### config.mk
export PLATFORM = asap7
export DESIGN_NAME = subckt_test_sequencer_flat
export DESIGN_NICKNAME = d
export VERILOG_FILES = /design/src/rtl/subckt_test_sequencer_pkg.sv /design/src/rtl/subckt_test_sequencer_if.sv /design/src/rtl/subckt_test_sequencer_sig_lfsr16.sv /design/src/rtl/subckt_test_sequencer.sv /design/src/flat_wrapper.sv
export SDC_FILE = /design/constraint.sdc
export NUM_CORES = 1
export LEC_CHECK = 0
export ABC_AREA = 1
export BUFFER_PORTS_ARGS = -buffer_cell BUFx2_ASAP7_75t_R
export CAP_MARGIN = 10
export CORE_AREA = 1.5 1.5 9.6 15.7
export CORNER = BC
export CTS_BUF_LIST = BUFx8_ASAP7_75t_R
export DETAILED_ROUTE_END_ITERATION = 10
export DIE_AREA = 0 0 11.1 17.2
export PLACE_DENSITY = 0.87
export SLEW_MARGIN = 30
export SYNTH_ARGS = -nofsm -noshare
export SYNTH_HDL_FRONTEND = slang
export SYNTH_HIERARCHICAL = 1
export SYNTH_MINIMUM_KEEP_SIZE = 0
export SYNTH_SLANG_ARGS = --single-unit
### constraint.sdc
# times in ps, capacitances in fF
create_clock -name I1294 -period 260 [get_ports I1294]
set_clock_uncertainty 20 [all_clocks]
set_input_delay 39 -clock I1294 [delete_from_list [all_inputs] [get_ports I1294]]
set_output_delay 39 -clock I1294 [all_outputs]
set_load 0.5 [all_outputs]
### src/rtl/subckt_test_sequencer_pkg.sv
// Shared types and constants for the subcircuit test sequencer.
// Holds the FSM state encoding, the signature width, the LFSR/MISR
// polynomial taps, their reset values and the single-step helper.
package subckt_test_pkg;

    localparam int SIG_W = 16;

    // x^16 + x^14 + x^13 + x^11 + 1 -> register bits 15, 13, 12, 10
    localparam logic [SIG_W-1:0] POLY_TAPS = 16'hB400;

    localparam logic [SIG_W-1:0] LFSR_RST_VAL = 16'hACE1;
    localparam logic [SIG_W-1:0] MISR_RST_VAL = 16'h0000;

    typedef enum logic [2:0] {
        ST_IDLE    = 3'd0,
        ST_DUT_RST = 3'd1,
        ST_APPLY   = 3'd2,
        ST_COMPARE = 3'd3,
        ST_DONE    = 3'd4
    } seq_state_e;

    // One Fibonacci step, shifting left, with parallel data folded in.
    function automatic logic [SIG_W-1:0] poly_step(input logic [SIG_W-1:0] v,
                                                   input logic [SIG_W-1:0] d);
        return {v[SIG_W-2:0], ^(v & POLY_TAPS)} ^ d;
    endfunction

endpackage

### src/rtl/subckt_test_sequencer_if.sv
// Control/status and SUT-facing bundle of the test sequencer.
// master: the side that starts runs and returns SUT outputs.
// slave : the sequencer itself.
// Optional macro SUBCKT_TEST_STUCK_CHECK_EN adds the stuck_mask output.
interface subckt_test_sequencer_if #(
    parameter int IN_W  = 8,
    parameter int OUT_W = 1
);
    logic             start;
    logic             abort;
    logic [15:0]      golden_sig;
    logic [OUT_W-1:0] dut_out;
    logic [IN_W-1:0]  dut_in;
    logic             dut_rst;
    logic             busy;
    logic             done;
    logic             pass;
    logic [15:0]      signature;
`ifdef SUBCKT_TEST_STUCK_CHECK_EN
    logic [OUT_W-1:0] stuck_mask;

    modport master (
        output start, abort, golden_sig, dut_out,
        input  dut_in, dut_rst, busy, done, pass, signature, stuck_mask
    );
    modport slave (
        input  start, abort, golden_sig, dut_out,
        output dut_in, dut_rst, busy, done, pass, signature, stuck_mask
    );
`else
    modport master (
        output start, abort, golden_sig, dut_out,
        input  dut_in, dut_rst, busy, done, pass, signature
    );
    modport slave (
        input  start, abort, golden_sig, dut_out,
        output dut_in, dut_rst, busy, done, pass, signature
    );
`endif
endinterface

### src/rtl/subckt_test_sequencer_sig_lfsr16.sv
// 16-bit Fibonacci shift register used both as the pattern generator
// (data_in tied to zero) and as the output-compacting MISR.
// load has priority over step.
module sig_lfsr16
    import subckt_test_pkg::*;
#(
    parameter logic [SIG_W-1:0] RST_VAL = MISR_RST_VAL
) (
    input  logic             clock,
    input  logic             reset,
    input  logic             load,
    input  logic [SIG_W-1:0] load_val,
    input  logic             step,
    input  logic [SIG_W-1:0] data_in,
    output logic [SIG_W-1:0] q
);

    logic [SIG_W-1:0] r_q;

    // Shift register: reload on run start/abort, otherwise advance on step.
    always_ff @(posedge clock or posedge reset) begin
        if (reset) begin
            r_q <= RST_VAL;
        end else if (load) begin
            r_q <= load_val;
        end else if (step) begin
            r_q <= poly_step(r_q, data_in);
        end
    end

    assign q = r_q;

endmodule

### src/rtl/subckt_test_sequencer.sv
// Built-in test sequencer for one extracted subcircuit instance.
// Holds the SUT in reset, streams LFSR patterns into it, compacts the
// settled outputs into a MISR and compares against a golden signature.
// Optional macro SUBCKT_TEST_STUCK_CHECK_EN adds per-bit toggle tracking
// and the stuck_mask output; without it pass is the signature compare only.
//
//   state    | meaning
//   ---------+-----------------------------------------------------------
//   IDLE     | waiting for start; dut_in shows the seed pattern
//   DUT_RST  | SUT reset held for two cycles
//   APPLY    | pattern held SETTLE+1 cycles, captured on the last one
//   COMPARE  | one cycle, pass registered from the final signature
//   DONE     | done high, signature/pass held until the next start
module subckt_test_sequencer
    import subckt_test_pkg::*;
#(
    parameter int               IN_W    = 8,
    parameter int               OUT_W   = 1,
    parameter int               PAT_CNT = 256,
    parameter int               SETTLE  = 3,
    parameter logic [SIG_W-1:0] SEED    = LFSR_RST_VAL
) (
    input logic                    I1294,
    input logic                    I1301,
    subckt_test_sequencer_if.slave bus
);

    localparam logic [3:0]  SETTLE_L = 4'(SETTLE);
    localparam logic [15:0] LAST_PAT = 16'(PAT_CNT - 1);

    seq_state_e       r_state;
    seq_state_e       w_state_nxt;
    logic [3:0]       r_phase;
    logic [15:0]      r_pat_cnt;
    logic             r_rst_cnt;
    logic             r_abort_rst;
    logic             r_pass;

    logic             w_busy;
    logic             w_done;
    logic             w_dut_rst;
    logic             w_start_ok;
    logic             w_abort;
    logic             w_capture;
    logic             w_last;
    logic             w_pass_cond;
    logic [SIG_W-1:0] w_lfsr_q;
    logic [SIG_W-1:0] w_misr_q;
    logic [SIG_W-1:0] w_misr_din;
    logic             w_unused_lfsr;

    assign w_start_ok = bus.start && (r_state == ST_IDLE || r_state == ST_DONE);
    assign w_abort    = bus.abort && (r_state == ST_DUT_RST || r_state == ST_APPLY ||
                                      r_state == ST_COMPARE);
    // Abort suppresses the capture so the partial signature is left untouched.
    assign w_capture  = (r_state == ST_APPLY) && (r_phase == SETTLE_L) && !w_abort;
    assign w_last     = (r_pat_cnt == LAST_PAT);

    // Zero-extend the SUT outputs into the MISR data word.
    always_comb begin
        w_misr_din              = '0;
        w_misr_din[OUT_W-1:0]   = bus.dut_out;
    end

    sig_lfsr16 #(.RST_VAL(SEED)) u_gen (
        .clock    (I1294),
        .reset    (I1301),
        .load     (w_start_ok || w_abort),
        .load_val (SEED),
        .step     (w_capture),
        .data_in  ('0),
        .q        (w_lfsr_q)
    );

    // The MISR is only cleared by a new run; abort leaves the partial value.
    sig_lfsr16 #(.RST_VAL(MISR_RST_VAL)) u_misr (
        .clock    (I1294),
        .reset    (I1301),
        .load     (w_start_ok),
        .load_val (MISR_RST_VAL),
        .step     (w_capture),
        .data_in  (w_misr_din),
        .q        (w_misr_q)
    );

    assign w_unused_lfsr = ^w_lfsr_q;

    // FSM state register.
    always_ff @(posedge I1294 or posedge I1301) begin
        if (I1301) begin
            r_state <= ST_IDLE;
        end else begin
            r_state <= w_state_nxt;
        end
    end

    // FSM next-state logic; abort overrides every other transition.
    always_comb begin
        w_state_nxt = r_state;
        if (w_abort) begin
            w_state_nxt = ST_IDLE;
        end else begin
            case (r_state)
                ST_IDLE:    if (bus.start) w_state_nxt = ST_DUT_RST;
                ST_DUT_RST: if (r_rst_cnt) w_state_nxt = ST_APPLY;
                ST_APPLY:   if (w_capture && w_last) w_state_nxt = ST_COMPARE;
                ST_COMPARE: w_state_nxt = ST_DONE;
                ST_DONE:    if (bus.start) w_state_nxt = ST_DUT_RST;
                default:    w_state_nxt = ST_IDLE;
            endcase
        end
    end

    // FSM outputs; the SUT also sees reset whenever the sequencer is in reset.
    always_comb begin
        w_busy    = 1'b0;
        w_done    = 1'b0;
        w_dut_rst = I1301 || r_abort_rst;
        case (r_state)
            ST_DUT_RST: begin
                w_busy    = 1'b1;
                w_dut_rst = 1'b1;
            end
            ST_APPLY:   w_busy = 1'b1;
            ST_COMPARE: w_busy = 1'b1;
            ST_DONE:    w_done = 1'b1;
            default:    ;
        endcase
    end

    // Sequencing counters: SUT reset length, settle phase and pattern index.
    always_ff @(posedge I1294 or posedge I1301) begin
        if (I1301) begin
            r_rst_cnt   <= 1'b0;
            r_phase     <= '0;
            r_pat_cnt   <= '0;
            r_abort_rst <= 1'b0;
        end else begin
            r_rst_cnt   <= (r_state == ST_DUT_RST) && !r_rst_cnt && !w_abort;
            r_abort_rst <= w_abort;
            if (r_state != ST_APPLY || w_capture || w_abort) begin
                r_phase <= '0;
            end else begin
                r_phase <= r_phase + 4'd1;
            end
            if (w_start_ok || w_abort) begin
                r_pat_cnt <= '0;
            end else if (w_capture) begin
                r_pat_cnt <= r_pat_cnt + 16'd1;
            end
        end
    end

`ifdef SUBCKT_TEST_STUCK_CHECK_EN
    logic [OUT_W-1:0] r_prev_out;
    logic [OUT_W-1:0] r_toggled;
    logic [OUT_W-1:0] r_stuck_mask;

    // Toggle tracking: compare each capture with the previous one of the run.
    always_ff @(posedge I1294 or posedge I1301) begin
        if (I1301) begin
            r_prev_out   <= '0;
            r_toggled    <= '0;
            r_stuck_mask <= '0;
        end else if (w_start_ok || w_abort) begin
            r_toggled    <= '0;
            r_stuck_mask <= '0;
        end else if (w_capture) begin
            if (r_pat_cnt != 16'd0) begin
                r_toggled <= r_toggled | (r_prev_out ^ bus.dut_out);
            end
            r_prev_out <= bus.dut_out;
        end else if (r_state == ST_COMPARE) begin
            r_stuck_mask <= ~r_toggled;
        end
    end

    assign w_pass_cond    = (w_misr_q == bus.golden_sig) && (&r_toggled);
    assign bus.stuck_mask = r_stuck_mask;
`else
    assign w_pass_cond    = (w_misr_q == bus.golden_sig);
`endif

    // Pass verdict: cleared by a new run or abort, registered in COMPARE.
    always_ff @(posedge I1294 or posedge I1301) begin
        if (I1301) begin
            r_pass <= 1'b0;
        end else if (w_start_ok || w_abort) begin
            r_pass <= 1'b0;
        end else if (r_state == ST_COMPARE) begin
            r_pass <= w_pass_cond;
        end
    end

    assign bus.dut_in    = w_lfsr_q[IN_W-1:0];
    assign bus.dut_rst   = w_dut_rst;
    assign bus.busy      = w_busy;
    assign bus.done      = w_done;
    assign bus.pass      = r_pass;
    assign bus.signature = w_misr_q;

endmodule
### src/flat_wrapper.sv
// flat-port wrapper written by rule: the top's interface ports become plain ports
module subckt_test_sequencer_flat import subckt_test_pkg::*;
#(
    parameter int               IN_W    = 8,
    parameter int               OUT_W   = 1,
    parameter int               PAT_CNT = 256,
    parameter int               SETTLE  = 3,
    parameter logic [SIG_W-1:0] SEED    = LFSR_RST_VAL
)
  (I1294, I1301, bus_start, bus_abort, bus_golden_sig, bus_dut_out, bus_dut_in, bus_dut_rst, bus_busy, bus_done, bus_pass, bus_signature);
  subckt_test_sequencer_if #(.IN_W(IN_W), .OUT_W(OUT_W)) bus_i ();
  input logic I1294;
  input logic I1301;
  input wire logic [$bits(bus_i.start)-1:0] bus_start;
  input wire logic [$bits(bus_i.abort)-1:0] bus_abort;
  input wire logic [$bits(bus_i.golden_sig)-1:0] bus_golden_sig;
  input wire logic [$bits(bus_i.dut_out)-1:0] bus_dut_out;
  output wire logic [$bits(bus_i.dut_in)-1:0] bus_dut_in;
  output wire logic [$bits(bus_i.dut_rst)-1:0] bus_dut_rst;
  output wire logic [$bits(bus_i.busy)-1:0] bus_busy;
  output wire logic [$bits(bus_i.done)-1:0] bus_done;
  output wire logic [$bits(bus_i.pass)-1:0] bus_pass;
  output wire logic [$bits(bus_i.signature)-1:0] bus_signature;
  assign bus_i.start = bus_start;
  assign bus_i.abort = bus_abort;
  assign bus_i.golden_sig = bus_golden_sig;
  assign bus_i.dut_out = bus_dut_out;
  assign bus_dut_in = bus_i.dut_in;
  assign bus_dut_rst = bus_i.dut_rst;
  assign bus_busy = bus_i.busy;
  assign bus_done = bus_i.done;
  assign bus_pass = bus_i.pass;
  assign bus_signature = bus_i.signature;
  subckt_test_sequencer #(.IN_W(IN_W), .OUT_W(OUT_W), .PAT_CNT(PAT_CNT), .SETTLE(SETTLE), .SEED(SEED)) u_core (.I1294(I1294), .I1301(I1301), .bus(bus_i));
endmodule
### asap7_excerpts/config.mk
# Excerpt of asap7/config.mk
# A value set with ?= is a default, which the design's own settings replace.
export DONT_USE_CELLS          = *x1p*_ASAP7* *xp*_ASAP7*
export DONT_USE_CELLS          += SDF* ICG*
export IO_PLACER_H             ?= M4
export IO_PLACER_V             ?= M5
export MIN_ROUTING_LAYER       ?= M2
export MIN_CLK_ROUTING_LAYER   ?= M4
export MAX_ROUTING_LAYER       ?= M7
### asap7_excerpts/tech.lef
# Excerpt of asap7/lef/asap7_tech_1x_201209.lef
LAYER M2
  TYPE ROUTING ;
  DIRECTION HORIZONTAL ;
  WIDTH 0.018 ;
  PITCH 0.045 0.036 ;
END M2
LAYER M3
  TYPE ROUTING ;
  DIRECTION VERTICAL ;
  PITCH 0.036 ;
  WIDTH 0.018 ;
END M3
LAYER M4
  TYPE ROUTING ;
  DIRECTION HORIZONTAL ;
  PITCH 0.048 ;
  WIDTH 0.024 ;
END M4
LAYER M5
  TYPE ROUTING ;
  DIRECTION VERTICAL ;
  PITCH 0.048 ;
  WIDTH 0.024 ;
END M5
LAYER M6
  TYPE ROUTING ;
  DIRECTION HORIZONTAL ;
  PITCH 0.064 ;
  WIDTH 0.032 ;
END M6
LAYER M7
  TYPE ROUTING ;
  DIRECTION VERTICAL ;
  PITCH 0.064 ;
  WIDTH 0.032 ;
  TYPE ROUTING ;
  DIRECTION VERTICAL ;
END M7
# Excerpt of asap7/lef/asap7sc7p5t_28_R_1x_220121a.lef
SITE asap7sc7p5t
  CLASS CORE ;
  SIZE 0.054 BY 0.270 ;
END asap7sc7p5t
### asap7_excerpts/setRC.tcl
# Excerpt of asap7/setRC.tcl
# Resistance in kohm and capacitance in fF, per um of wire. Final timing uses extracted values instead.
set_layer_rc -layer M2 -resistance 4.62311E-02 -capacitance 1.84542E-01
set_layer_rc -layer M3 -resistance 3.63251E-02 -capacitance 1.53955E-01
set_layer_rc -layer M4 -resistance 2.03083E-02 -capacitance 1.89434E-01
set_layer_rc -layer M5 -resistance 1.93005E-02 -capacitance 1.71593E-01
set_layer_rc -layer M6 -resistance 1.18619E-02 -capacitance 1.76146E-01
set_layer_rc -layer M7 -resistance 1.25311E-02 -capacitance 1.47030E-01
set_wire_rc -signal -resistance 3.23151E-02 -capacitance 1.73323E-01
set_wire_rc -clock -resistance 5.13971E-02 -capacitance 1.44549E-01
### asap7_excerpts/cells.lib
/* Parts of the Liberty data used for synthesis and timing (excerpt, values as in the source).
   Cells: for some kinds of gate, the type with the most total area after synthesis (run 1). It also
   covers part of the worst setup path after synthesis (run 1). Some of that path's arcs have their
   delay table, in full. Of an arc's conditions, only those that set its delay on the path are kept.
   Further tables are examples, with their first few index points only. All files have the units and
   conditions of the first. Everything else is left out. */
/* asap7/lib/NLDM/asap7sc7p5t_AO_RVT_FF_nldm_211120.lib.gz */
library (asap7sc7p5t_AO_RVT_FF_nldm_211120) {
  delay_model : table_lookup;
  capacitive_load_unit (1,ff);
  leakage_power_unit : "1pW";
  time_unit : "1ps";
  voltage_unit : "1V";
  input_threshold_pct_fall : 50;
  input_threshold_pct_rise : 50;
  nom_temperature : 0;
  nom_voltage : 0.77;
  output_threshold_pct_fall : 50;
  output_threshold_pct_rise : 50;
  slew_lower_threshold_pct_fall : 10;
  slew_lower_threshold_pct_rise : 10;
  slew_upper_threshold_pct_fall : 90;
  slew_upper_threshold_pct_rise : 90;
  operating_conditions (PVT_0P77V_0C) {
    process : 1;
    temperature : 0;
    voltage : 0.77;
  }
  lu_table_template (delay_template_7x7_x1) {
    variable_1 : input_net_transition;
    variable_2 : total_output_net_capacitance;
  }
  cell (AO221x2_ASAP7_75t_R) {
    area : 0.16038;
    pin (Y) {
      direction : output;
      function : "(A1 * A2) + (B1 * B2) + (C)";
      max_capacitance : 92.16;
      timing () {
        related_pin : "B1";
        timing_sense : positive_unate;
        timing_type : combinational;
        when : "(A1 * !A2 * B2 * !C)";
        cell_rise (delay_template_7x7_x1) {
          index_1 ("5, 10, 20, 40, 80, 160, 320");
          index_2 ("1.44, 2.88, 5.76, 11.52, 23.04, 46.08, 92.16");
          values ( \
            "20.8933, 23.8446, 28.7079, 37.1263, 52.7148, 83.1786, 143.866", \
            "22.2951, 25.3573, 30.0155, 38.4464, 54.0345, 84.5036, 145.19", \
            "25.2001, 28.1373, 32.981, 41.3924, 56.9968, 87.4729, 148.163", \
            "30.2752, 33.2669, 38.1719, 46.6156, 62.2054, 92.6747, 153.357", \
            "37.0891, 40.1896, 45.1921, 53.7551, 69.5445, 100.071, 160.728", \
            "46.1966, 49.534, 54.7473, 63.4128, 79.1904, 109.999, 170.831", \
            "57.9202, 61.7862, 67.5571, 76.5949, 92.4292, 122.998, 183.641" \
          );
        }
      }
    }
    pin (A1) {
      direction : input;
      capacitance : 0.523944;
      rise_capacitance : 0.516695;
      fall_capacitance : 0.523944;
    }
    pin (A2) {
      direction : input;
      capacitance : 0.489429;
      rise_capacitance : 0.487333;
      fall_capacitance : 0.489429;
    }
    pin (B1) {
      direction : input;
      capacitance : 0.570629;
      rise_capacitance : 0.570541;
      fall_capacitance : 0.570629;
    }
    pin (B2) {
      direction : input;
      capacitance : 0.537131;
      rise_capacitance : 0.537131;
      fall_capacitance : 0.532441;
    }
    pin (C) {
      direction : input;
      capacitance : 0.533998;
      rise_capacitance : 0.526702;
      fall_capacitance : 0.533998;
    }
  }
}
/* asap7/lib/NLDM/asap7sc7p5t_INVBUF_RVT_FF_nldm_220122.lib.gz */
library (asap7sc7p5t_INVBUF_RVT_FF_nldm_211120) {
  lu_table_template (delay_template_7x7_x1) {
    variable_1 : input_net_transition;
    variable_2 : total_output_net_capacitance;
  }
  cell (INVx1_ASAP7_75t_R) {
    area : 0.04374;
    pin (Y) {
      direction : output;
      function : "!A";
      max_capacitance : 46.08;
      timing () {
        related_pin : "A";
        timing_sense : negative_unate;
        timing_type : combinational;
        cell_fall (delay_template_7x7_x1) {
          index_1 ("5, 10, 20, 40, 80, 160, 320");
          index_2 ("0.72, 1.44, 2.88, 5.76, 11.52, 23.04, 46.08");
          values ( \
            "4.69356, 6.37879, 9.72935, 16.3992, 29.7051, 56.2699, 109.458", \
            "5.91043, 7.93671, 11.3697, 17.9746, 31.2557, 57.8164, 110.967", \
            "7.4414, 10.1602, 14.3589, 21.2492, 34.4354, 61.0358, 114.182", \
            "9.35102, 13.0167, 18.6943, 27.2499, 40.9069, 67.4718, 120.526", \
            "11.6061, 16.525, 24.021, 35.6269, 53.035, 80.1167, 133.667", \
            "14.0438, 20.6049, 30.6629, 45.8437, 69.4384, 104.651, 159.314", \
            "15.9662, 24.7547, 38.2493, 58.9832, 90.5531, 137.12, 207.424" \
          );
        }
      }
    }
    pin (A) {
      direction : input;
      capacitance : 0.683716;
      rise_capacitance : 0.683678;
      fall_capacitance : 0.683716;
    }
  }
}
/* asap7/lib/NLDM/asap7sc7p5t_SIMPLE_RVT_FF_nldm_211120.lib.gz */
library (asap7sc7p5t_SIMPLE_RVT_FF_nldm_250407) {
  lu_table_template (delay_template_7x7) {
    variable_1 : input_net_transition;
    variable_2 : total_output_net_capacitance;
  }
  cell (AND2x2_ASAP7_75t_R) {
    area : 0.08748;
    cell_leakage_power : 91.3895;
    leakage_power () {
      value : 91.3895;
    }
    pin (Y) {
      direction : output;
      function : "(A * B)";
      max_capacitance : 92.16;
    }
    pin (A) {
      direction : input;
      capacitance : 0.565527;
      rise_capacitance : 0.565527;
      fall_capacitance : 0.554236;
    }
    pin (B) {
      direction : input;
      capacitance : 0.577011;
      rise_capacitance : 0.576139;
      fall_capacitance : 0.577011;
    }
  }
  cell (NAND2x1_ASAP7_75t_R) {
    area : 0.08748;
    cell_leakage_power : 73.0228;
    leakage_power () {
      value : 73.0228;
    }
    pin (Y) {
      direction : output;
      function : "(!A) + (!B)";
      max_capacitance : 46.08;
    }
    pin (A) {
      direction : input;
      capacitance : 1.07898;
      rise_capacitance : 1.07898;
      fall_capacitance : 1.04531;
    }
    pin (B) {
      direction : input;
      capacitance : 1.08055;
      rise_capacitance : 1.07894;
      fall_capacitance : 1.08055;
    }
  }
  cell (NOR2x1_ASAP7_75t_R) {
    area : 0.08748;
    cell_leakage_power : 45.8729;
    leakage_power () {
      value : 45.8729;
    }
    pin (Y) {
      direction : output;
      function : "(!A * !B)";
      max_capacitance : 46.08;
    }
    pin (A) {
      direction : input;
      capacitance : 1.08944;
      rise_capacitance : 1.05275;
      fall_capacitance : 1.08944;
    }
    pin (B) {
      direction : input;
      capacitance : 1.10419;
      rise_capacitance : 1.10419;
      fall_capacitance : 1.10223;
    }
  }
  cell (OR4x1_ASAP7_75t_R) {
    area : 0.10206;
    pin (Y) {
      direction : output;
      function : "(A) + (B) + (C) + (D)";
      max_capacitance : 46.08;
      timing () {
        related_pin : "B";
        timing_sense : positive_unate;
        timing_type : combinational;
        cell_fall (delay_template_7x7) {
          index_1 ("5, 10, 20, 40, 80, 160, 320");
          index_2 ("0.72, 1.44, 2.88, 5.76, 11.52, 23.04, 46.08");
          values ( \
            "23.7375, 26.6206, 31.3224, 39.2383, 53.3601, 80.29, 133.599", \
            "24.6858, 27.5613, 32.2623, 40.1823, 54.3012, 81.2437, 134.549", \
            "26.8262, 29.6945, 34.3977, 42.3257, 56.4516, 83.3903, 136.705", \
            "30.6761, 33.656, 38.4304, 46.4657, 60.6175, 87.5741, 140.866", \
            "36.7553, 39.7957, 44.6894, 52.8877, 67.3359, 94.4555, 147.783", \
            "47.0093, 50.2154, 55.2873, 63.6032, 78.1147, 105.36, 159.013", \
            "63.9752, 67.4709, 72.9623, 81.5975, 96.3486, 123.581, 177.147" \
          );
        }
      }
    }
    pin (A) {
      direction : input;
      capacitance : 0.65693;
      rise_capacitance : 0.65693;
      fall_capacitance : 0.65538;
    }
    pin (B) {
      direction : input;
      capacitance : 0.613645;
      rise_capacitance : 0.602144;
      fall_capacitance : 0.613645;
    }
    pin (C) {
      direction : input;
      capacitance : 0.612334;
      rise_capacitance : 0.599666;
      fall_capacitance : 0.612334;
    }
    pin (D) {
      direction : input;
      capacitance : 0.630443;
      rise_capacitance : 0.61667;
      fall_capacitance : 0.630443;
    }
  }
  cell (XNOR2x2_ASAP7_75t_R) {
    area : 0.16038;
    cell_leakage_power : 154.365;
    leakage_power () {
      value : 154.365;
    }
    pin (Y) {
      direction : output;
      function : "(A * B) + (!A * !B)";
      max_capacitance : 92.16;
    }
    pin (A) {
      direction : input;
      capacitance : 1.08224;
      rise_capacitance : 1.07583;
      fall_capacitance : 1.08224;
    }
    pin (B) {
      direction : input;
      capacitance : 1.01434;
      rise_capacitance : 1.01434;
      fall_capacitance : 0.918217;
    }
  }
}
/* asap7/lib/NLDM/asap7sc7p5t_SEQ_RVT_FF_nldm_220123.lib */
library (asap7sc7p5t_SEQ_RVT_FF_nldm_220123) {
  power_lut_template (passive_power_template_7x1) {
    variable_1 : input_transition_time;
  }
  cell (DFFASRHQNx1_ASAP7_75t_R) {
    area : 0.37908;
    leakage_power () {
      value : 190.671;
    }
    pin (QN) {
      direction : output;
      function : "IQN";
      max_capacitance : 46.08;
    }
    pin (CLK) {
      direction : input;
      capacitance : 0.503152;
      rise_capacitance : 0.503152;
      fall_capacitance : 0.502958;
      internal_power () {
        when : "(!D * !RESETN * !SETN * !QN)";
        rise_power (passive_power_template_7x1) {
          index_1 ("5, 10");
          values ( \
            "0.3345, 0.32966" \
          );
        }
      }
    }
    pin (D) {
      direction : input;
      capacitance : 0.623429;
      rise_capacitance : 0.623429;
      fall_capacitance : 0.620511;
    }
    pin (RESETN) {
      direction : input;
      capacitance : 0.802909;
      rise_capacitance : 0.802909;
      fall_capacitance : 0.800303;
    }
    pin (SETN) {
      direction : input;
      capacitance : 1.16446;
      rise_capacitance : 1.16211;
      fall_capacitance : 1.16446;
    }
    ff (IQN,IQNN) {
      clear : "!SETN";
      clocked_on : "CLK";
      next_state : "!D";
      preset : "!RESETN";
    }
  }
}
# The excerpt's cells in the synthesized netlist (run 1)
[synth_cell_usage]
columns = ["cell", "n", "area_um2"]
rows = [
  ["DFFASRHQNx1", 58, 21.987],
  ["XNOR2x2", 32, 5.132],
  ["NOR2x1", 41, 3.587],
  ["AND2x2", 37, 3.237],
  ["NAND2x1", 36, 3.149],
  ["INVx1", 68, 2.974],
  ["AO221x2", 17, 2.726],
  ["OR4x1", 3, 0.306],
  ["types not in the excerpt (28)", 136, 17.452],
  ["total", 428, 60.551],
]

# Worst setup path after synthesis (run 1), arc by arc
# OpenSTA, ideal clock, no wires.
[synth_path_start]
path_kind = "flip-flop to flip-flop"
launch_clk_at_ps = 0.0
[synth_path_arcs]
columns = ["cell", "arc", "edge_in_out", "input_transition_ps", "fanout", "output_load_fF", "cell_delay_ps"]
rows = [
  ["DFFASRHQNx1", "CLK->QN", "rise->rise", 0.0, 7, 5.38, 53.2],
  ["INVx1", "A->Y", "rise->fall", 41.7, 2, 1.27, 12.3],
  ["OR4x1", "B->Y", "fall->fall", 15.3, 3, 3.44, 34.9],
  ["NOR2x1", "B->Y", "fall->rise", 23.8, 10, 11.00, 38.5],
  ["INVx1", "A->Y", "rise->fall", 67.0, 1, 2.22, 19.1],
  ["NOR2x2", "B->Y", "fall->rise", 24.6, 7, 4.51, 15.5],
  ["BUFx4f", "A->Y", "rise->rise", 20.6, 10, 6.51, 19.5],
  ["AO221x2", "B1->Y", "rise->rise", 13.2, 1, 0.62, 21.5],
]
[synth_capture]
t_arrival_ps = 214.5
required_time_ps = 225.2
path_slack_ps = 10.7

==> summary.md, run 1 <==
| Metric | Value |
|---|---|
| Outcome | finished clean |
| Worst min path class | in -> reg |
| Worst reg2reg path depth | 8 |
| Synth top area cells | DFFASRHQNx1 36%, XNOR2x2 8.5%, NOR2x1 5.9%, XOR2x2 5.6%, AND2x2 5.3% |
| Sinks on the clock net | 58 |
| Syn. warnings | 35 |
| Core area | 113 sq um |
| Adder-cell share of the synthesized area | 0% |
| Leak | 36.1 nW |
| Vias per cell | 5.67 |
| Req. time, crit path | 266 ps |
| Die ar. | between 150 and 200 sq um |
| Later-pin clock latency in the skew report | 40 ps |
| Initial drt markers | just under 90 |
| Post-CTS resize count | 0 |
| Critical path class | reg -> reg |
| Max IR drop VDD | 0.00790 V |
| GP Congestion | roughly 0.55 |
| Area Overhead vs Synth | 20.9% |
| Final Power | 0.00182 W |
| Arr. time, crit path | 246 ps |
| FF+latch count, synth | between 50 and 60 |
| CP endpoint kind | register |
| Port Buf Inserts | 48 |
| Simple-Gate Fraction of Synth Area | roughly 25% |
| Final setup margin | 20.4 ps |
| Antenna Nets Post-Route | 0 |
| Post-synthesis compound-gate area fraction | approximately 16% |
| Vias | between 3k and 4k |
| Min Tclk post-route | ~240 ps |
| Hold-critical path depth | 2 |
| Grt ovf | 0 |
| Total track usage | under 10% |
| Post-synth top cells | 68 x INVx1, 58 x DFFASRHQNx1, 41 x NOR2x1, 37 x AND2x2, 36 x NAND2x1 |
| Top-count cell post-synth | INVx1 |
| Dpl ws | roughly 27 ps |
| Clk slew on worst S/H paths | ~11 ps |
| # IOs | 49 |
| Final setup fails | 0 |
| Synth Instances | roughly 430 |
| Slew @ Worst Pin | 119 ps |
| H-tree Lvls | 3 |
| Post-Synthesis Cell Area | ~60 sq um |
| Worst slew margin | 62.9% |
| Max incr delay on CP | between 50 and 60 ps |
| XOR/XNOR Fraction of Synth Area | 15.2% |
| N_diodes | 0 |
| PwrDens | 24900 nW/um^2 |
| Delay-heaviest family, CP | simple AND/OR/NAND/NOR gates |
| Hold Startpoint | bus_abort |
| CP startpoint | u_core/r_state[1] |
| Reg2reg start | u_core/r_state[1] |
| Initial Util | 53.6% |
| Async SR Flop Fraction | 100% |
| Slew Limit Fails | 0 |
| Cell Rows | 52 |
| Setup tns final | 0 ps |
| Buf+Inv Stages, Crit Path | 2 |
| Fmax | 4170 MHz |
| Setup bufs post-CTS | 0 |
| DRC | 0 |
| Total CTS buffers | 9 |
| Wire per inst | 1.60 um |
| Synth top area share | 36.3% |
| Critical Path Stages | 8 |
| Slowest CP cell | DFFASRHQNx1 |
| Vias in the first global route | 4030 |
| Nets@finish | roughly 620 |
| Share of layout cells above drive strength 1 | roughly a third |
| First-pass GRT wire length | 1850 um |
| Final hold violation count | 0 |
| Die Height | 17.2 um |
| Dpl hpwl | 924 um |
| Largest net degree at the start of global routing | 27 |
| Ys flop type | DFFASRHQNx1 |
| CP Max Fanout | 13 |
| CP Launch Type | register |
| Final Util | between 60% and 70% |
| Final wirelength | 1130 um |
| RSZ-0062 raised after global routing | no |
| Synthesized area per cell | roughly 0.14 sq um |
| Bufs on Longest Clock Path | 2 |
| Sequential-to-total area share from yosys stat | 36.3% |
| Tcrit/Tclk final | 92.2% |
| Root buffer cell | BUFx8 |
| Max-Cap Viols | 0 |
| Post-synth top area cell | DFFASRHQNx1 |
| Combinational family with the most area after synthesis | simple AND/OR/NAND/NOR gates |
| Drt first pass iters | 4 |
| Yosys cell types | 36 |
| Die X | 11.1 um |
| CTS tree | built |
| Hold_buf cts | 0 |
| Worst-path cell chain | AND2x4, NOR2x2, AO21x1, INVx5, NAND2x2, INVx6, NAND2x1, OAI21x1 |
placed cells by master, fill, tap and decap left out:
cell	instances
INVx1	68
INVx6	1
OAI21x1	17
BUFx3	5
NAND3x1	5
AND2x2	37
BUFx2	48
AND3x1	13
AO31x2	2
OA21x2	2
AO221x2	17
NAND3x2	1
OR3x1	3
INVx5	2
DFFASRHQNx1	58
BUFx8	9
NOR2x1	41
AND4x1	1
XOR2x1	4
AOI22x1	2
INVx2	3
NAND2x1	36
OR4x1	3
TIELOx1	55
AO21x1	7
NAND2x2	3
TIEHIx1	66
NOR2x2	7
XNOR2x2	32
AOI21x1	11
XOR2x2	21
INVx4	4
AND2x4	2
NOR3x1	1
AND3x2	1
AO221x1	13
worst reg2reg max path: stages (launching register included):
cell and delay, ps:
DFFASRHQNx1 59, AND2x4 24, NOR2x2 10, AO21x1 32
INVx5 20, NAND2x2 27, INVx6 15, NAND2x1 11
OAI21x1 7
area by class of cell:
type	instances	area (sq um)
Timing Repair Buffer	53	3.94
Inverter	71	3.28
Fill cell	540	39.8
Multi-Input combinational cell	282	33.5
Tap cell	104	3.03
Clock inverter	7	0.539
Tie cell	121	5.29
Clock buffer	9	1.57
Sequential cell	58	22.0
state kept, by name, indices dropped and copies added, names as in the netlist:
register,cells
u_core/r_pat_cnt,16
u_core/u_gen/q,16
u_core/r_abort_rst,1
u_core/r_phase,4
u_core/bus.pass,1
u_core/r_state,3
u_core/u_misr/q,16
u_core/r_rst_cnt,1
report_power, final:
group          leakage, nW  switching, W  total [W]  internal, W
clock network         1.74      0.000147   0.000316     0.000169
registers             6.31      0.000101   0.000535     0.000434
logic                 28.0      0.000425   0.000968     0.000543
total                 36.1      0.000673    0.00182      0.00115
metrics by stage:
step	area (sq um)	cells	hold WS (ps)
CTS	73.2	705	0.319
detailed placement	71.1	689	26.7
floorplan	65.7	545	20.5
global route	73.2	705	0.348
global placement	71.1	689	24.6
finish	73.2	705	1.81
routing by layer:
metal	vias up	share of wire [%]	track usage, %	wire length (um)
M1	1572	-	-	-
M2	2201	29	12.7	328
M3	197	60	17.9	670
M4	26	8.2	2.72	92
M5	0	2.9	2.46	33
M6	0	0	0	0
M7	-	0	0	0
cells by family after synthesis:
logic type | after synthesis
and+or+nand+nor | 154
buffers and inverters | 84
AOI/OAI and AO/OA | 71
DFF | 58
xor gates and xnor gates | 57
other | 4
worst paths after layout:
check / endpoint / slack, ps
max: u_core/r_pat_cnt[13] / 20
min: u_core/r_abort_rst / 2
max reg2reg: u_core/r_pat_cnt[13] / 20
min reg2reg: u_core/r_pat_cnt[1] / 27
max in group asynchronous: u_core/u_gen/q[10] / 158
min in group asynchronous: u_core/u_misr/q[1] / 5
(Power assumes the default switching activity.)
==> inputs of run 2 (changes only) <==
--- a/config.mk
+++ b/config.mk
@@ -5,16 +5,14 @@
 export SDC_FILE = /design/constraint.sdc
 export NUM_CORES = 1
 export LEC_CHECK = 0
-export ABC_AREA = 1
 export BUFFER_PORTS_ARGS = -buffer_cell BUFx2_ASAP7_75t_R
 export CAP_MARGIN = 10
-export CORE_AREA = 1.5 1.5 9.6 15.7
+export CORE_AREA = 1.5 1.5 9.4 15.4
 export CORNER = BC
 export CTS_BUF_LIST = BUFx8_ASAP7_75t_R
 export DETAILED_ROUTE_END_ITERATION = 10
-export DIE_AREA = 0 0 11.1 17.2
-export PLACE_DENSITY = 0.87
-export SLEW_MARGIN = 30
+export DIE_AREA = 0 0 10.9 16.9
+export PLACE_DENSITY = 0.88
 export SYNTH_ARGS = -nofsm -noshare
 export SYNTH_HDL_FRONTEND = slang
 export SYNTH_HIERARCHICAL = 1
==> run 2 against run 1 <==
  * Clock power increased by 7.6%
  * Hold slack better by 6.0 ps
  * Non-clock buffer count up 5
  * Synthesized cell count decreased by 3.3%
  * Total power down 0.50%
  * Wire length is 3.5% lower
  * Cell count is 2.3% lower
  * First-iteration DRC count rose by 5.7%
  * Largest power group unchanged
==> summary.md, run 2 <==
| Metric | Value |
|---|---|
| Slew @ Worst Pin | 165 ps (was 119 ps) |
| Worst R2R Setup Slack | 10 ps (was 20 ps) |
| Worst R2R End | u_core/u_gen/q[12] (was u_core/r_pat_cnt[13]) |
| Nets@finish | 603 (was 617) |
| CP endpoint kind | register (unchanged) |
| CP Max Fanout | 17 (was 13) |
| Later-pin clock latency in the skew report | 39 ps (was 40 ps) |
| Delay-heaviest family, CP | simple AND/OR/NAND/NOR gates (unchanged) |
| Area Overhead vs Synth | 21.8% (was 20.9%) |
| Final wirelength | 1090 um (was 1130 um) |
| Final setup fails | 0 (unchanged) |
| Post-Synthesis Cell Area | 57.7 sq um (was 60.6 sq um) |
| Core area | 109 sq um (was 113 sq um) |
| Initial drt markers | 92 (was 87) |
| Largest net degree at the start of global routing | 27 (unchanged) |
| Buf+Inv Stages, Crit Path | 2 (unchanged) |
| Placed Cells | 672 (was 689) |
| Share of layout cells above drive strength 1 | 36.5% (was 32.8%) |
| Root buffer cell | BUFx8 (unchanged) |
| First-pass GRT wire length | 1790 um (was 1850 um) |
| Tcrit/Tclk final | 96.3% (was 92.2%) |
| Leak | 36.9 nW (was 36.1 nW) |
| Max incr delay on CP | 65 ps (was 59 ps) |
| # IOs | 49 (unchanged) |
| Max-Cap Viols | 0 (unchanged) |
| Wire per inst | 1.58 um (was 1.60 um) |
| Post-CTS resize count | 0 (unchanged) |
| Vias in the first global route | 3877 (was 4030) |
| Most common cell after layout, fill and taps aside | INVx1 (unchanged) |
| N_diodes | 0 (unchanged) |
| Syn. warnings | 35 (unchanged) |
| Initial Util | 53.1% (was 53.6%) |
| Cell Rows | 51 (was 52) |
| Worst reg2reg path depth | 7 (was 8) |
| Int Power | 0.00119 W (was 0.00115 W) |
| P_sw | 0.000618 W (was 0.000673 W) |
| Min Tclk post-route | 250 ps (was 240 ps) |
| Clk slew on worst S/H paths | 11 ps (about the same) |
| Sinks on the clock net | 58 (unchanged) |
| RSZ-0062 raised after global routing | no (unchanged) |
| Port Buf Inserts | 48 (unchanged) |
| Switching part of the total | 34.1% (was 37.0%) |
| Dpl hpwl | 853 um (was 924 um) |
| Die Height | 16.9 um (was 17.2 um) |
| Clock power frac | 18.8% (was 17.4%) |
| Gate power share | 50.8% (was 53.2%) |
| Die ar. | 184 sq um (was 191 sq um) |
| H-tree Lvls | 3 (unchanged) |
| Vias | 4013 (was 3996) |
| Worst slew margin | 48.5% (was 62.9%) |
| DRC | 0 (unchanged) |
| Setup tns final | 0 ps (unchanged) |
| Fmax | 4000 MHz (was 4170 MHz) |
| Final hold violation count | 0 (unchanged) |
| PwrDens | 25800 nW/um^2 (was 24900 nW/um^2) |
| Max IR drop VDD | 0.00603 V (was 0.00790 V) |
| Slew Limit Fails | 0 (unchanged) |
| Dpl ws | 15.5 ps (was 26.8 ps) |
| Antenna Nets Post-Route | 0 (unchanged) |
| Die X | 10.9 um (was 11.1 um) |
| Worst min path class | in -> async (was in -> reg) |
| CP Launch Type | register (unchanged) |
| Total track usage | 7.42% (was 7.47%) |
| Seq pwr share | 30.4% (was 29.4%) |
| Commonest non-fill, non-tap cells in the layout | 79 x INVx1, 66 x TIEHIx1, 58 x DFFASRHQNx1 (was 68 x INVx1, 66 x TIEHIx1, 58 x DFFASRHQNx1) |
| Final setup margin | 9.72 ps (was 20.4 ps) |
| Req. time, crit path | 265 ps (was 266 ps) |
| Total CTS buffers | 9 (unchanged) |
| Critical path class | reg -> reg (unchanged) |
| CTS tree | built (unchanged) |
| Synthesized area per cell | 0.139 sq um (was 0.141 sq um) |
| Synth Instances | 414 (was 428) |
| Worst-path cell chain | NAND2x1, AND3x1, NOR2x1, INVx2, INVx3, OA211x2, AOI21x1 (was AND2x4, NOR2x2, AO21x1, INVx5, NAND2x2, INVx6, NAND2x1, OAI21x1) |
| Grt ovf | 0 (unchanged) |
| Arr. time, crit path | 255 ps (was 246 ps) |
| Vias per cell | 5.82 (was 5.67) |
| Outcome | finished clean (unchanged) |
| GP Congestion | 0.540 (was 0.546) |
| Reg2reg start | u_core/r_state[0] (was u_core/r_state[1]) |
| Cell Count, Final, Fillers Out | 689 (was 705) |
| Drt first pass iters | 3 (was 4) |
| Bufs on Longest Clock Path | 2 (unchanged) |
| Slowest CP cell | DFFASRHQNx1 (unchanged) |
## run 2: power groups by stage
stage	logic [W]	registers [W]	clock network [W]
6_report	0.000920	0.000551	0.000340
5_1_grt	0.000961	0.000560	0.000353
4_1_cts	0.000923	0.000552	0.000341
3_5_place_dp	0.000920	0.000558	0
3_3_place_gp	0.000906	0.000554	0
2_1_floorplan	0.000802	0.000527	0
## run 2: per-layer routing
layer	track usage (%)	wire length, um	vias up
M5	2.33	35	0
M7	0	0	-
M4	2.10	87	34
M1	-	-	1566
M3	17.0	608	212
M2	14.2	354	2201
M6	0	0	0
## run 2: area by class of cell
| class | count | area, sq um |
|---|---|---|
| fillers | 539 | 38.3 |
| repair buffers | 58 | 4.42 |
| well taps | 102 | 2.97 |
| clock inverters | 4 | 0.204 |
| inverters | 83 | 3.78 |
| flip-flops and latches | 58 | 22.0 |
| clock buffers | 12 | 2.10 |
| multi-input cells | 251 | 29.5 |
| tie cells | 121 | 5.29 |
## run 2: how the worst max path moves through the flow
| stage | slack, ps | cells after the start | startpoint | end |
|---|---|---|---|---|
| 6_report | 10 | 7 | u_core/r_state[0] | u_core/u_gen/q[12] |
| 5_1_grt | 3 | 6 | u_core/r_state[1] | u_core/u_gen/q[11] |
| 4_1_cts | 13 | 7 | u_core/r_state[0] | u_core/u_gen/q[11] |
| 3_5_place_dp | 15 | 6 | u_core/r_state[1] | u_core/u_gen/q[7] |
| 3_3_place_gp | 19 | 6 | u_core/r_state[1] | u_core/u_gen/q[11] |
| 2_1_floorplan | 15 | 10 | u_core/r_state[0] | u_core/u_gen/q[13] |
## run 2: repair_timing
item	4_1_cts	5_1_grt
hold buffers	1	0
endpoints found under the hold margin	2	0
setup buffers	0	0
## run 2: through the flow
step	total power [W]	hold slack [ps]	util [%]	cell area, sq um
2_1_floorplan	0.00133	20.2	-	62.8
3_3_place_gp	0.00146	26.9	62.5	67.9
3_5_place_dp	0.00148	27.0	62.5	67.9
4_1_cts	0.00182	6.56	64.7	70.2
5_1_grt	0.00187	8.11	64.7	70.2
6_report	0.00181	7.78	64.7	70.2
==> inputs of run 3 (changes only) <==
--- a/config.mk
+++ b/config.mk
@@ -5,14 +5,15 @@
 export SDC_FILE = /design/constraint.sdc
 export NUM_CORES = 1
 export LEC_CHECK = 0
+export ABC_AREA = 1
 export BUFFER_PORTS_ARGS = -buffer_cell BUFx2_ASAP7_75t_R
 export CAP_MARGIN = 10
-export CORE_AREA = 1.5 1.5 9.4 15.4
+export CORE_AREA = 1.5 1.5 11.6 19.2
 export CORNER = BC
 export CTS_BUF_LIST = BUFx8_ASAP7_75t_R
 export DETAILED_ROUTE_END_ITERATION = 10
-export DIE_AREA = 0 0 10.9 16.9
-export PLACE_DENSITY = 0.88
+export DIE_AREA = 0 0 13.1 20.7
+export PLACE_DENSITY = 0.64
 export SYNTH_ARGS = -nofsm -noshare
 export SYNTH_HDL_FRONTEND = slang
 export SYNTH_HIERARCHICAL = 1
==> run 3 against run 2 <==
  * Cell count is 6.0% higher
  * Largest cell class unchanged
  * Via count is 1.8% lower
  * Clock power hardly changed
  * Combinational power is 5.0% higher
  * Register-to-register slack better by 9.5 ps
  * First-iteration DRC count is 15% higher
  * Hold slack worse by 5.6 ps
  * Sequential power is 3% lower
  * Highest routed layer unchanged
==> summary.md, run 3 (synthesis gave the netlist of run 1 again) <==
| Metric | Value |
|---|---|
| Arr. time, crit path | 247 ps (was 255 ps) |
| CP Max Fanout | 18 (was 17) |
| Vias | 3942 (was 4013) |
| Core area | 176 sq um (was 109 sq um) |
| Seq pwr share | 29.1% (was 30.4%) |
| Hold_buf cts | 0 (was 1) |
| Vias per cell | 5.40 (was 5.82) |
| Die Height | 20.7 um (was 16.9 um) |
| Gate power share | 52.6% (was 50.8%) |
| Leak | 36.2 nW (was 36.9 nW) |
| Die X | 13.1 um (was 10.9 um) |
| PwrDens | 24800 nW/um^2 (was 25800 nW/um^2) |
| Tcrit/Tclk final | 92.6% (was 96.3%) |
| Most common cell after layout, fill and taps aside | INVx1 (unchanged) |
| Slew @ Worst Pin | 167 ps (was 165 ps) |
| Outcome | finished clean (unchanged) |
| Max IR drop VDD | 0.00498 V (was 0.00603 V) |
| CTS tree | built (unchanged) |
| Initial Util | 34.4% (was 53.1%) |
| Critical path class | reg -> reg (unchanged) |
| Largest net degree at the start of global routing | 27 (unchanged) |
| First-pass GRT wire length | 1860 um (was 1790 um) |
| Port Buf Inserts | 48 (unchanged) |
| Slew Limit Fails | 0 (unchanged) |
| Nets@finish | 616 (was 603) |
| Fmax | 4150 MHz (was 4000 MHz) |
| Total track usage | 5.39% (was 7.42%) |
| DRC | 0 (unchanged) |
| Hold-critical path depth | 2 |
| Grt ovf | 0 (unchanged) |
| RSZ-0062 raised after global routing | no (unchanged) |
| Req. time, crit path | 266 ps (was 265 ps) |
| # IOs | 49 (unchanged) |
| Sinks on the clock net | 58 (unchanged) |
| Final setup margin | 19.2 ps (was 9.72 ps) |
| Delay-heaviest family, CP | compound AO/OA/AOI/OAI gates (was simple AND/OR/NAND/NOR gates) |
| Setup bufs post-CTS | 0 (unchanged) |
| Final wirelength | 1150 um (was 1090 um) |
| Critical Path Stages | 6 (was 7) |
| Share of layout cells above drive strength 1 | 32.7% (was 36.5%) |
| Max-Cap Viols | 0 (unchanged) |
| Placed Cells | 714 (was 672) |
| Area Overhead vs Synth | 22.3% (was 21.8%) |
| Die ar. | 271 sq um (was 184 sq um) |
| GP Congestion | 0.542 (was 0.540) |
| Int Power | 0.00118 W (was 0.00119 W) |
| Cell Rows | 65 (was 51) |
| N_diodes | 0 (unchanged) |
| H-tree Lvls | 3 (unchanged) |
| Worst reg2reg path depth | 6 (was 7) |
| P_sw | 0.000659 W (was 0.000618 W) |
| CP endpoint kind | register (unchanged) |
| Min Tclk post-route | 241 ps (was 250 ps) |
| Final setup fails | 0 (unchanged) |
| Worst-path cell chain | AND2x4, NOR2x2, AO21x1, BUFx6f, NOR2x2, AO221x2 (was NAND2x1, AND3x1, NOR2x1, INVx2, INVx3, OA211x2, AOI21x1) |
| Buf+Inv Stages, Crit Path | 1 (was 2) |
| Switching part of the total | 35.9% (was 34.1%) |
| Max incr delay on CP | 58 ps (was 65 ps) |
| Drt first pass iters | 4 (was 3) |
| Setup tns final | 0 ps (unchanged) |
| Commonest non-fill, non-tap cells in the layout | 68 x INVx1, 66 x TIEHIx1, 58 x DFFASRHQNx1 (was 79 x INVx1, 66 x TIEHIx1, 58 x DFFASRHQNx1) |
| Worst min path class | in -> reg (was in -> async) |
| Post-CTS resize count | 0 (unchanged) |
| Bufs on Longest Clock Path | 2 (unchanged) |
| Later-pin clock latency in the skew report | 40 ps (was 39 ps) |
| Critical Path Most Common Cell | NOR2x2 |
| Slowest CP cell | DFFASRHQNx1 (unchanged) |
| Antenna Nets Post-Route | 0 (unchanged) |
| Root buffer cell | BUFx8 (unchanged) |
| Final Power | 0.00184 W (was 0.00181 W) |
| Final hold violation count | 0 (unchanged) |
| Total CTS buffers | 9 (unchanged) |
| CP Launch Type | register (unchanged) |
| Initial drt markers | 106 (was 92) |
| Clock power frac | 18.3% (was 18.8%) |
| Dpl ws | 22.9 ps (was 15.5 ps) |
| Worst slew margin | 47.8% (was 48.5%) |
| Clk slew on worst S/H paths | 11 ps (about the same) |
| Dpl hpwl | 924 um (was 853 um) |
| Wire per inst | 1.57 um (was 1.58 um) |
| Final Util | 42.0% (was 64.7%) |
| Vias in the first global route | 3916 (was 3877) |
| Cell Count, Final, Fillers Out | 730 (was 689) |
[run 3: area by class of cell]
class,instances,area (sq um)
Tap cell,130,3.79
Tie cell,121,5.29
Clock inverter,5,0.335
Inverter,71,3.28
Timing Repair Buffer,52,3.91
Sequential cell,58,22.0
Fill cell,927,102
Clock buffer,11,1.92
Multi-Input combinational cell,282,33.5
[run 3: final timing paths]
path | start | to | slack [ps]
max | u_core/r_state[1] | u_core/u_gen/q[11] | 19
min reg2reg | u_core/r_pat_cnt[1] | u_core/r_pat_cnt[1] | 26
max reg2reg | u_core/r_state[1] | u_core/u_gen/q[11] | 19
max in group asynchronous | I1301 | u_core/u_gen/q[13] | 158
min | bus_abort | u_core/r_abort_rst | 2
min in group asynchronous | I1301 | u_core/u_misr/q[1] | 5
[run 3: per-layer routing]
| layer | vias up | GRT usage [%] | wire [um] |
|---|---|---|---|
| M7 | - | 0 | 0 |
| M6 | 0 | 0 | 0 |
| M5 | 0 | 1.82 | 31 |
| M4 | 32 | 2.27 | 86 |
| M3 | 151 | 12.3 | 642 |
| M2 | 2186 | 9.52 | 386 |
| M1 | 1573 | - | - |
[run 3: through the flow]
stage | area (sq um) | hold slack [ps]
2_1_floorplan | 65.7 | 20.5
3_5_place_dp | 71.8 | 26.2
4_1_cts | 74.1 | 0.311
6_report | 74.1 | 2.18
5_1_grt | 74.1 | 1.44
3_3_place_gp | 71.8 | 25.0
[run 3: worst reg2reg max path, stage by stage (launching register included)]
cell and delay [ps]:
DFFASRHQNx1 58, AND2x4 25, NOR2x2 9, AO21x1 34
BUFx6f 27, NOR2x2 24, AO221x2 30
[run 3: power by group through the flow]
stage               Sequential [W]  Combinational, W  Clock, W
floorplan                 0.000525          0.000844         0
detailed placement        0.000539          0.000972         0
global placement          0.000538          0.000966         0
CTS                       0.000536          0.000974  0.000342
finish                    0.000534          0.000966  0.000337
global route              0.000542           0.00101  0.000352
